## src/rtl/ir_fetch_controller.sv

```systemverilog
// Moore FSM that sequences two byte reads into the 16-bit IR, then an execute phase with a watchdog.
// Optional memory wait states are enabled by defining WAIT_STATE_EN.
module ir_fetch_controller #(
    parameter logic HI_FIRST     = 1'b0,
    parameter int   EXEC_TIMEOUT = 15,
    parameter int   TCNT_W       = 8
) (
    input  logic              Clock,
    input  logic              Reset,
    input  logic              Start,
    input  logic              Halt,
    input  logic              ExecDone,
    input  logic              MemReady,
    output logic              MemRead,
    output logic              PC_Inc,
    output logic              IR_Write,
    output logic              IR_LH,
    output logic              ExecPhase,
    output logic [TCNT_W-1:0] T,
    output logic              InstrValid,
    output logic              Busy,
    output logic              Fault
);

    typedef enum logic [2:0] {
        S_IDLE   = 3'd0,
        S_FETCH1 = 3'd1,
        S_FETCH2 = 3'd2,
        S_EXEC   = 3'd3,
        S_HALTED = 3'd4
    } state_t;

    localparam logic [TCNT_W-1:0] TIMEOUT_VAL = TCNT_W'(EXEC_TIMEOUT);
    localparam logic [TCNT_W-1:0] T_MAX       = {TCNT_W{1'b1}};

    state_t            state_q, state_d;
    logic [TCNT_W-1:0] t_q, t_d;
    logic              fault_q, fault_d;
    logic              byte_ok;

`ifdef WAIT_STATE_EN
    assign byte_ok = MemReady;
`else
    // Every fetch byte completes in one cycle; MemReady is kept only for port compatibility.
    logic unused_mem_ready;
    assign unused_mem_ready = MemReady;
    assign byte_ok          = 1'b1;
`endif

    always_ff @(posedge Clock or negedge Reset) begin
        if (!Reset) begin
            state_q <= S_IDLE;
            t_q     <= '0;
            fault_q <= 1'b0;
        end else begin
            state_q <= state_d;
            t_q     <= t_d;
            fault_q <= fault_d;
        end
    end

    always_comb begin
        state_d = state_q;
        fault_d = fault_q;
        unique case (state_q)
            S_IDLE:   if (Start) state_d = S_FETCH1;
            S_FETCH1: if (byte_ok) state_d = S_FETCH2;
            S_FETCH2: if (byte_ok) state_d = S_EXEC;
            S_EXEC: begin
                // Completion wins over the watchdog when both land on the same cycle.
                if (ExecDone && Halt) begin
                    state_d = S_HALTED;
                end else if (ExecDone) begin
                    state_d = S_FETCH1;
                end else if (t_q == TIMEOUT_VAL) begin
                    state_d = S_HALTED;
                    fault_d = 1'b1;
                end
            end
            S_HALTED: state_d = S_HALTED;
            default:  state_d = S_IDLE;
        endcase
    end

    // T counts only while EXEC continues; any entry into EXEC starts it from zero.
    always_comb begin
        t_d = '0;
        if (state_q == S_EXEC && state_d == S_EXEC) begin
            t_d = (t_q == T_MAX) ? t_q : t_q + 1'b1;
        end
    end

    always_comb begin
        MemRead    = 1'b0;
        PC_Inc     = 1'b0;
        IR_Write   = 1'b0;
        IR_LH      = 1'b0;
        ExecPhase  = 1'b0;
        InstrValid = 1'b0;
        Busy       = 1'b0;
        unique case (state_q)
            S_FETCH1: begin
                MemRead  = 1'b1;
                IR_Write = byte_ok;
                PC_Inc   = byte_ok;
                IR_LH    = HI_FIRST;
                Busy     = 1'b1;
            end
            S_FETCH2: begin
                MemRead  = 1'b1;
                IR_Write = byte_ok;
                PC_Inc   = byte_ok;
                IR_LH    = ~HI_FIRST;
                Busy     = 1'b1;
            end
            S_EXEC: begin
                ExecPhase  = 1'b1;
                InstrValid = (t_q == '0);
                Busy       = 1'b1;
            end
            default: begin
            end
        endcase
    end

    assign T     = t_q;
    assign Fault = fault_q;

endmodule

```

## config.mk

```make
export PLATFORM = asap7
export DESIGN_NAME = ir_fetch_controller
export DESIGN_NICKNAME = d
export VERILOG_FILES = /design/src/rtl/ir_fetch_controller.sv
export SDC_FILE = /design/constraint.sdc
export NUM_CORES = 1
export LEC_CHECK = 0
export ABC_AREA = 1
export BUFFER_PORTS_ARGS = -buffer_cell BUFx4_ASAP7_75t_R
export CORE_MARGIN = 1.2
export CORE_UTILIZATION = 52
export CORNER = BC
export CTS_CLUSTER_SIZE = 14
export DETAILED_ROUTE_END_ITERATION = 10
export PLACE_DENSITY_LB_ADDON = 0.1
export SLEW_MARGIN = 20
export SYNTH_ARGS = -nofsm -noshare
export SYNTH_HDL_FRONTEND = slang
export SYNTH_SLANG_ARGS = --single-unit
export TNS_END_PERCENT = 50
```

## constraint.sdc

```tcl
# times in ps, capacitances in fF
create_clock -name Clock -period 210 [get_ports Clock]
set_input_delay 42 -clock Clock [delete_from_list [all_inputs] [get_ports Clock]]
set_output_delay 42 -clock Clock [all_outputs]
set_load 2 [all_outputs]
```

==> run_results.csv, run 1 <==
group,metric,value,unit
status,status,"finished, final reports clean",
clock_tree,path_clk_slew,17,ps
sta,slew_violations,0,
logic_synthesis,synth_area_per_cell,0.141,um2
sta,fin_ws,5.52,ps
pwr,finalPower,354,uW
grt,grt_max_degree,13,
floorplan,row_count,16,
placement,portBuffers,20,
critical_path,cp_cell_sequence,"NOR2x1 > INVx1 > AND3x1 > BUFx4",
critical_path,start_kind,"flop",
clock_tree,cts_root_buffer,"BUFx2",
logic_synthesis,synthDistinctLibCells,21,
cells_and_area,regArea,4.55,um2
pwr,vdd_drop_max,9.99,mV
pwr,p_leak,0.00779,uW
placement,dp_worst_setup_slack,37.4,ps
logic_synthesis,synth_top_area_cell,"DFFASRHQNx1",
logic_synthesis,synthTopCellsByCount,"DFFASRHQNx1, INVx1, AOI21x1",
grt,grt_overflow,0,
cells_and_area,multi_input_area,5.48,um2
cells_and_area,area_growth,34.3,%
logic_synthesis,synth-seq-cells,12,
logic_synthesis,yosysSeqAreaShare,40.9,%
clock_tree,clock_latency,30,ps
sta,clock_skew,2.30,ps
flow_run,max-cap-violations,0,
floorplan,dieArea,49.3,um2
floorplan,fp.coreArea,19.6,um2
sta,slew_headroom,85.3,%
sta,final-setup-viol-count,0,
logic_synthesis,ys_warn_count,1,
clock_tree,cts.sinks,12,
logic_synthesis,synth_compound_area_share,15.5,%
drt,avgRoutedWirePerCell,1.27,um
clock_tree,h-tree-depth,1,
grt,grt_pass1_vias,750,
sta,whs,9.43,ps
cells_and_area,fillers,116,
sta,timing.fmax,4890,MHz
logic_synthesis,synth_comb_area_leader,"simple AND/OR/NAND/NOR gates",
logic_synthesis,netlist_instances,79,
floorplan,initial_core_util,56.7,%
logic_synthesis,synth-simple-area-share,26.6,%
floorplan,boundaryPins,22,
critical_path,critical_path.max_fanout,4,
sta,hold_violations,0,
logic_synthesis,synthArstFlopShare,100,%
placement,dpl.hpwl,150,um
critical_path,worstPathRequired,168,ps
grt,grt_pass1_wl,318,um
logic_synthesis,synth_xor_area_share,7.22,%
logic_synthesis,yosysTopAreaCellShare,40.9,%
sta,setup_tns,0,ps
drt,routed-via-count,747,
logic_synthesis,yosys-top-cells-area,"DFFASRHQNx1, AOI21x1, NOR2x1, XOR2x2, INVx1",
clock_tree,clk_path_buf_depth,2,
cells_and_area,diodes,0,
clock_tree,cts_hold_buf,0,
drt,drt-total-wl,185,um
clock_tree,cts_tree,"done",
cells_and_area,final_nets,122,
grt,track_usage,4.97,%
critical_path,critPathCaptureType,"output port",
sta,worst_pin_slew,47.1,ps
sta,period_share,97.4,%
sta,min_period,204,ps
logic_synthesis,ys.flop_type,"DFFASRHQNx1",
critical_path,cp_top_family,"flip-flops",
drt,firstDrtPassIters,2,
critical_path,cp_num_buf_inv,2,
logic_synthesis,synthAdderAreaFrac,0,%
critical_path,cp.arrival,162,ps
critical_path,critPathKind,"flop to output port",
floorplan,die_h,7.02,um
drt,drtIter0Drc,2,
critical_path,crit_path_top_delay_cell,"DFFASRHQNx1",
cells_and_area,drive_gt1_share,39.5,%
hold_path,hold_class,"input pin to async pin",
drt,drc,0,
cells_and_area,fin_util,76.1,%
pwr,power.density,23700,mW/mm2
drt,viasPerCell,5.12,
critical_path,critical-path-max-stage-delay,54,ps
placement,place_congestion,0.486,
floorplan,die_w,7.02,um
drt,ant_nets,0,
logic_synthesis,syn_area,11.1,um2
clock_tree,cts_buffers,3,
routing by layer:
layer	track usage, %	up-vias	wire (um)
M7	0	-	0
M3	9.77	33	93
M2	10.2	403	71
M5	2.16	0	7
M6	0	0	0
M1	-	298	-
M4	2.27	13	13
worst paths after layout:
path	slack (ps)	end	depth (start not counted)	from
setup / recovery	6	PC_Inc	4	state_q[1]
hold / removal	9	state_q[1]	1	Reset
setup reg to reg	41	T[4]	6	T[1]
hold reg to reg	45	T[7]	1	T[7]
max in group asynchronous	186	Fault	1	Reset
min in group Clock	29	state_q[0]	3	ExecDone
worst reg2reg max path: cells and delay by family (launching register included):
kind / cells / stage delay (ps)
AO/OA/AOI/OAI: 2 / 33
flip-flops: 1 / 56
AND/OR/NAND/NOR: 2 / 42
buffers and inverters: 2 / 25
final cells by class:
cell class / instances / share of cell area (%)
inverter: 16 / 5.47
sequential: 12 / 30.5
clock buffer: 3 / 1.47
multi-input combinational: 47 / 36.8
tap: 32 / 6.26
tie: 12 / 3.52
timing repair buffer: 24 / 16.0
flip-flops by register name, indices dropped and copies added, names as in the netlist:
name,cells
T,8
state_q,3
Fault,1
cells in the final DEF (no fill, tap or decap), types with 4 or more instances in the layout:
cell | synthesis | final
AND2x2 | 4 | 4
AO21x1 | 5 | 5
AOI21x1 | 9 | 9
BUFx3 | 0 | 4
BUFx4 | 0 | 20
DFFASRHQNx1 | 12 | 12
INVx1 | 12 | 12
NAND2x1 | 4 | 4
NOR2x1 | 8 | 8
TIEHIx1 | 1 | 12
XOR2x2 | 4 | 4
per-stage QoR:
stage	cell area, um2	instances
CTS	14.7	144
detailed placement	14.5	141
finish	14.9	146
global placement	14.5	141
floorplan	11.6	90
global route	14.9	146
cell families (layout without fill, tap and decap cells):
family,Yosys count,count (layout)
flops,12,12
buf+inv,19,43
simple gates,26,26
xor+xnor,5,5
compound gates,16,16
other cells,1,12
power by group:
part	internal, uW	switching, uW
Clock	19.4	27.9
Combinational	114	97.5
Sequential	74.8	20.4
what timing repair did:
| action | 4_1_cts | 5_1_grt |
|---|---|---|
| setup endpoints to repair | 0 | 4 |
| gates resized for setup | 0 | 0 |
| setup buffers | 0 | 2 |
(Power assumes the default switching activity.)
==> inputs of run 2 (changes only) <==
--- a/config.mk
+++ b/config.mk
@@ -13,6 +13,7 @@
 export CTS_CLUSTER_SIZE = 14
 export DETAILED_ROUTE_END_ITERATION = 10
 export PLACE_DENSITY_LB_ADDON = 0.1
+export SETUP_SLACK_MARGIN = 15.0
 export SLEW_MARGIN = 20
 export SYNTH_ARGS = -nofsm -noshare
 export SYNTH_HDL_FRONTEND = slang
==> constraint.sdc (replaced) <==
# times in ps, capacitances in fF
create_clock -name Clock -period 210 [get_ports Clock]
set_input_delay 42 -clock Clock [delete_from_list [all_inputs] [get_ports Clock]]
set_output_delay 42 -clock Clock [all_outputs]
set_load 0.5 [all_outputs]
==> run 2 against run 1 <==
Critical path type unchanged. Flip-flop and latch count unchanged. Register-to-register slack about the same. Largest cell class unchanged. Clock skew down 0.70 ps.
==> run_results.csv, run 2 (synthesis gave the netlist of run 1 again) <==
group,metric,value,unit
status,status,"finished, final reports clean",
cells_and_area,fillers,95,
drt,routed-via-count,784,
critical_path,worst_r2r_endpoint,"T[4]",
sta,period_share,93.1,%
placement,portBuffers,20,
clock_tree,cts.sinks,12,
cells_and_area,finish.instance_area,15.5,um2
floorplan,row_count,16,
grt,grt_overflow,0,
sta,final-setup-viol-count,0,
sta,clock_skew,1.61,ps
sta,slew_headroom,84.4,%
critical_path,critical-path-max-stage-delay,53,ps
clock_tree,h-tree-depth,1,
sta,min_period,195,ps
placement,place_congestion,0.486,
cells_and_area,largest_reg_flops,8,
critical_path,worstPathRequired,168,ps
floorplan,boundaryPins,22,
sta,hold_violations,0,
clock_tree,cts_buffers,3,
critical_path,cp.arrival,153,ps
floorplan,die_h,7.02,um
sta,timing.fmax,5120,MHz
clock_tree,cts_hold_buf,0,
floorplan,fp.coreArea,19.6,um2
critical_path,cp_num_buf_inv,2,
cells_and_area,diodes,0,
critical_path,crit_path_top_delay_cell,"DFFASRHQNx1",
clock_tree,path_clk_slew,17,ps
critical_path,cp_top_family,"flip-flops",
critical_path,regToRegSetupSlack,40,ps
drt,viasPerCell,5.23,
clock_tree,clock_latency,30,ps
pwr,combPwrFrac,62.4,%
pwr,switchingPower,138,uW
placement,dpl.hpwl,151,um
critical_path,cp_cell_sequence,"NOR2x1 > INVx1 > AND3x4 > BUFx4f",
critical_path,reg2regPathDepth,6,
pwr,power_switching_share,36.7,%
floorplan,die_w,7.02,um
pwr,p_leak,0.00839,uW
pwr,vdd_drop_max,10.3,mV
critical_path,critical_path.max_fanout,4,
sta,rsz0062_at_grt,"yes",
drt,drc,0,
critical_path,critPathCaptureType,"output port",
critical_path,worst-path-stages,4,
pwr,power_frac_clock,12.6,%
critical_path,critPathKind,"flop to output port",
drt,avgRoutedWirePerCell,1.29,um
cells_and_area,layout_common_cells,"BUFx4, DFFASRHQNx1, TIEHIx1, INVx1, AOI21x1",
clock_tree,clk_path_buf_depth,2,
cells_and_area,area_growth,39.5,%
pwr,power.density,24200,mW/mm2
grt,grt_pass1_vias,817,
sta,slew_violations,0,
cells_and_area,layout_commonest_cell,"BUFx4",
pwr,p_int,237,uW
cells_and_area,final_nets,126,
drt,drtIter0Drc,7,
grt,grt_max_degree,13,
pwr,pwr-share-seq,25.0,%
clock_tree,cts_root_buffer,"BUFx2",
placement,dpl_cell_area,14.5,um2
drt,firstDrtPassIters,2,
hold_path,hold_class,"input pin to async pin",
floorplan,dieArea,49.3,um2
critical_path,start_kind,"flop",
grt,grt_pass1_wl,338,um
sta,worst_pin_slew,49.9,ps
cells_and_area,drive_gt1_share,43.2,%
clock_tree,cts_tree,"done",
flow_run,max-cap-violations,0,
drt,drt-total-wl,194,um
floorplan,initial_core_util,56.7,%
critical_path,crit_start,"state_q[1]",
critical_path,r2r_start,"T[1]",
grt,track_usage,5.24,%
sta,setup_tns,0,ps
drt,ant_nets,0,
==> run 2: changes by cell type in the layout (fill, tap and decap cells not counted) <==
cell    before  now
AND4x1       2    1
BUFx3        4    8
AND3x1       2    1
BUFx6f       0    1
BUFx4       20   15
BUFx4f       0    4
AND3x4       0    1
AND4x2       0    1
==> run 2: power by group through the flow <==
stage	registers (uW)	clock network, uW	logic, uW
finish	93.8	47.3	234
detailed placement	98.2	0	179
global route	95.0	49.8	247
floorplan	93.2	0	117
global placement	97.8	0	178
CTS	94.3	47.5	219
==> run 2: final cells by class <==
type	instances	area (um2)	area share (%)
Tie cell	12	0.525	3.39
Clock buffer	3	0.219	1.41
Inverter	16	0.816	5.27
Timing Repair Buffer	28	2.84	18.3
Tap cell	32	0.933	6.02
Multi-Input combinational cell	47	5.61	36.2
Sequential cell	12	4.55	29.4
==> run 2: worst max-delay path by stage <==
| stage | endpoint | slack (ps) |
|---|---|---|
| finish | IR_Write | 15 |
| detailed placement | InstrValid | 39 |
| global route | PC_Inc | 10 |
| global placement | InstrValid | 38 |
| floorplan | MemRead | 52 |
| CTS | InstrValid | 12 |
==> run 2: metal layers <==
layer  vias up  share of wire (%)  wire length (um)  global-route usage, %
M4          11                8.8                17                   2.35
M6           0                  0                 0                      0
M2         430                 35                67                   9.67
M1         306                  -                 -                      -
M5           0                4.6                 9                   2.42
M7           -                  0                 0                      0
M3          37                 52               100                   11.2
==> run 2: per-stage QoR <==
stage / hold WS (ps) / setup slack, ps / total power [uW] / cells / util (%)
after floorplan: 25.1 / 52.2 / 210 / 90 / -
after global placement: 44.8 / 38.3 / 276 / 141 / 74.1
after detailed placement: 45.1 / 38.7 / 277 / 141 / 74.1
after CTS: 10.9 / 12.5 / 361 / 148 / 77.9
after global routing: 10.4 / 9.51 / 391 / 150 / 79.1
final: 10.0 / 14.6 / 375 / 150 / 79.1
==> run 2: repair_timing <==
item                                    4_1_cts  5_1_grt
resized for setup                             6        3
setup buffers                                 4        2
endpoints found under the setup margin        4        5
pin swaps                                     1        1
==> run 2: worst register-to-register path, delay by kind of cell, from the launching register on <==
| family | cells | stage delay [ps] |
|---|---|---|
| AO/OA/AOI/OAI | 2 | 33 |
| buffers and inverters | 2 | 25 |
| flip-flops | 1 | 56 |
| AND/OR/NAND/NOR | 2 | 43 |
==> inputs of run 3 (changes only) <==
--- a/config.mk
+++ b/config.mk
@@ -6,12 +6,12 @@
 export NUM_CORES = 1
 export LEC_CHECK = 0
 export ABC_AREA = 1
-export BUFFER_PORTS_ARGS = -buffer_cell BUFx4_ASAP7_75t_R
 export CORE_MARGIN = 1.2
-export CORE_UTILIZATION = 52
+export CORE_UTILIZATION = 60
 export CORNER = BC
 export CTS_CLUSTER_SIZE = 14
 export DETAILED_ROUTE_END_ITERATION = 10
+export DONT_BUFFER_PORTS = 1
 export PLACE_DENSITY_LB_ADDON = 0.1
 export SETUP_SLACK_MARGIN = 15.0
 export SLEW_MARGIN = 20
==> run 3 against run 2 <==
Clock-buffer cell count is 1 higher. Clock skew is 1.2 ps higher. Register-to-register slack about the same. Routed wire length shrank 15%. Final cell count is 19% lower. Fmax grew 3.3%. Power fell by 27%. First-iteration DRC count decreased by 71%. Sequential share of layout area rose by 6.4 points. Worst hold slack gained 1.2 ps. Worst setup slack improved by 6.2 ps. Sequential power increased by 2.2%. Critical endpoint is now InstrValid. Largest cell class unchanged.
==> run_results.csv, run 3 (synthesis gave the netlist of run 1 again) <==
group,metric,value,unit
cells_and_area,fillers,88,
floorplan,die_w,6.70,um
clock_tree,cts_resized,0,
critical_path,worstPathRequired,168,ps
critical_path,crit_path_top_delay_cell,"DFFASRHQNx1",
sta,clock_skew,2.79,ps
pwr,pwr-share-seq,34.8,%
grt,grt_pass1_vias,652,
clock_tree,cts_buffers,3,
sta,timing.fmax,5280,MHz
critical_path,critPathCaptureType,"output port",
drt,wl_m2,57,um
drt,viasPerCell,5.61,
pwr,finalPower,275,uW
drt,routed-via-count,684,
pwr,power_frac_clock,25.4,%
cells_and_area,drive_gt1_share,25.0,%
clock_tree,cts.sinks,12,
clock_tree,h-tree-depth,1,
sta,worst_pin_slew,45.4,ps
cells_and_area,diodes,0,
drt,route.m4.wl,19,um
pwr,vdd_drop_max,7.08,mV
critical_path,cp_cell_sequence,"AND4x1 > AND3x1",
clock_tree,cts_root_buffer,"BUFx2",
sta,min_period,189,ps
placement,portBuffers,0,
cells_and_area,largest_reg_flops,8,
pwr,power_switching_share,41.2,%
hold_path,hold_class,"input pin to flop",
critical_path,critical-path-max-stage-delay,59,ps
critical_path,cp.arrival,147,ps
drt,avgRoutedWirePerCell,1.35,um
floorplan,row_count,15,
clock_tree,cts_tree,"done",
flow_run,max-cap-violations,0,
placement,place_congestion,0.473,
cells_and_area,final_nets,99,
grt,grt_max_degree,13,
status,status,"finished, final reports clean",
pwr,p_int,162,uW
sta,final-setup-viol-count,0,
cells_and_area,layout_common_cells,"DFFASRHQNx1, TIEHIx1, INVx1",
sta,hold_violations,0,
sta,whs,11.2,ps
cells_and_area,fin_util,74.5,%
floorplan,initial_core_util,65.1,%
grt,grt_pass1_wl,281,um
floorplan,die_h,6.70,um
grt,grt_overflow,0,
pwr,p_leak,0.00572,uW
sta,period_share,90.1,%
grt,track_usage,5.11,%
floorplan,boundaryPins,22,
drt,firstDrtPassIters,2,
drt,drt-total-wl,165,um
floorplan,fp.coreArea,17.1,um2
drt,drc,0,
clock_tree,clock_latency,31,ps
clock_tree,clk_path_buf_depth,2,
clock_tree,path_clk_slew,18,ps
cells_and_area,area_growth,14.4,%
pwr,combPwrFrac,39.8,%
drt,ant_nets,0,
drt,drtIter0Drc,2,
critical_path,critPathKind,"flop to output port",
placement,dpl.hpwl,132,um
sta,rsz0062_at_grt,"no",
sta,slew_violations,0,
pwr,power.density,21700,mW/mm2
drt,m3_length,77,um
floorplan,dieArea,44.9,um2
sta,setup_tns,0,ps
critical_path,critical_path.max_fanout,4,
pwr,switchingPower,114,uW
critical_path,start_kind,"flop",
sta,slew_headroom,85.8,%
## run 3: path summary, 6_finish.rpt
check / start / cells past startpoint / slack, ps / endpoint
max: T[4] / 2 / 21 / InstrValid
min: ExecDone / 2 / 11 / state_q[0]
max reg2reg: T[1] / 6 / 39 / T[7]
min reg2reg: T[7] / 1 / 45 / T[7]
max in group asynchronous: Reset / 1 / 188 / T[5]
min in group asynchronous: Reset / 1 / 11 / T[2]
## run 3: final cells by class
| class | count | area (um2) | share of cell area, % |
|---|---|---|---|
| clock buffers | 4 | 0.394 | 3.10 |
| tie cells | 12 | 0.525 | 4.13 |
| inverters | 16 | 0.816 | 6.42 |
| well taps | 30 | 0.875 | 6.88 |
| repair buffers | 1 | 0.0729 | 0.573 |
| flip-flops and latches | 12 | 4.55 | 35.8 |
| multi-input cells | 47 | 5.48 | 43.1 |
## run 3: worst max-delay path, delay by kind of cell, from the launching register on
| family | cells | cell delay (ps) |
|---|---|---|
| and+or+nand+nor | 2 | 57 |
| DFF | 1 | 59 |
## run 3: power groups by stage
stage,logic (uW),registers (uW),clock network [uW]
after detailed placement,108,97.8,0
after global routing,117,97.3,73.6
after global placement,108,97.7,0
final,110,95.9,70.0
after CTS,111,96.1,70.4
after floorplan,117,93.2,0
## run 3: repair_timing
action	4_1_cts	5_1_grt
hold buffers	1	0
setup buffers	0	0
endpoints found under the setup margin	0	0
endpoints found under the hold margin	12	0
## run 3: metal layers
| layer | vias up | share of wire [%] | global-route usage, % |
|---|---|---|---|
| M1 | 253 | - | - |
| M2 | 380 | 35 | 10.2 |
| M3 | 39 | 47 | 10.2 |
| M4 | 12 | 12 | 1.84 |
| M5 | 0 | 6.1 | 2.89 |
| M6 | 0 | 0 | 0 |
| M7 | - | 0 | 0 |
## run 3: through the flow
step	area [um2]	std cells	setup slack, ps
after CTS	12.7	122	19.8
after global routing	12.7	122	15.4
final	12.7	122	20.8
after floorplan	11.6	90	52.2
after detailed placement	12.2	117	43.7
after global placement	12.2	117	45.1
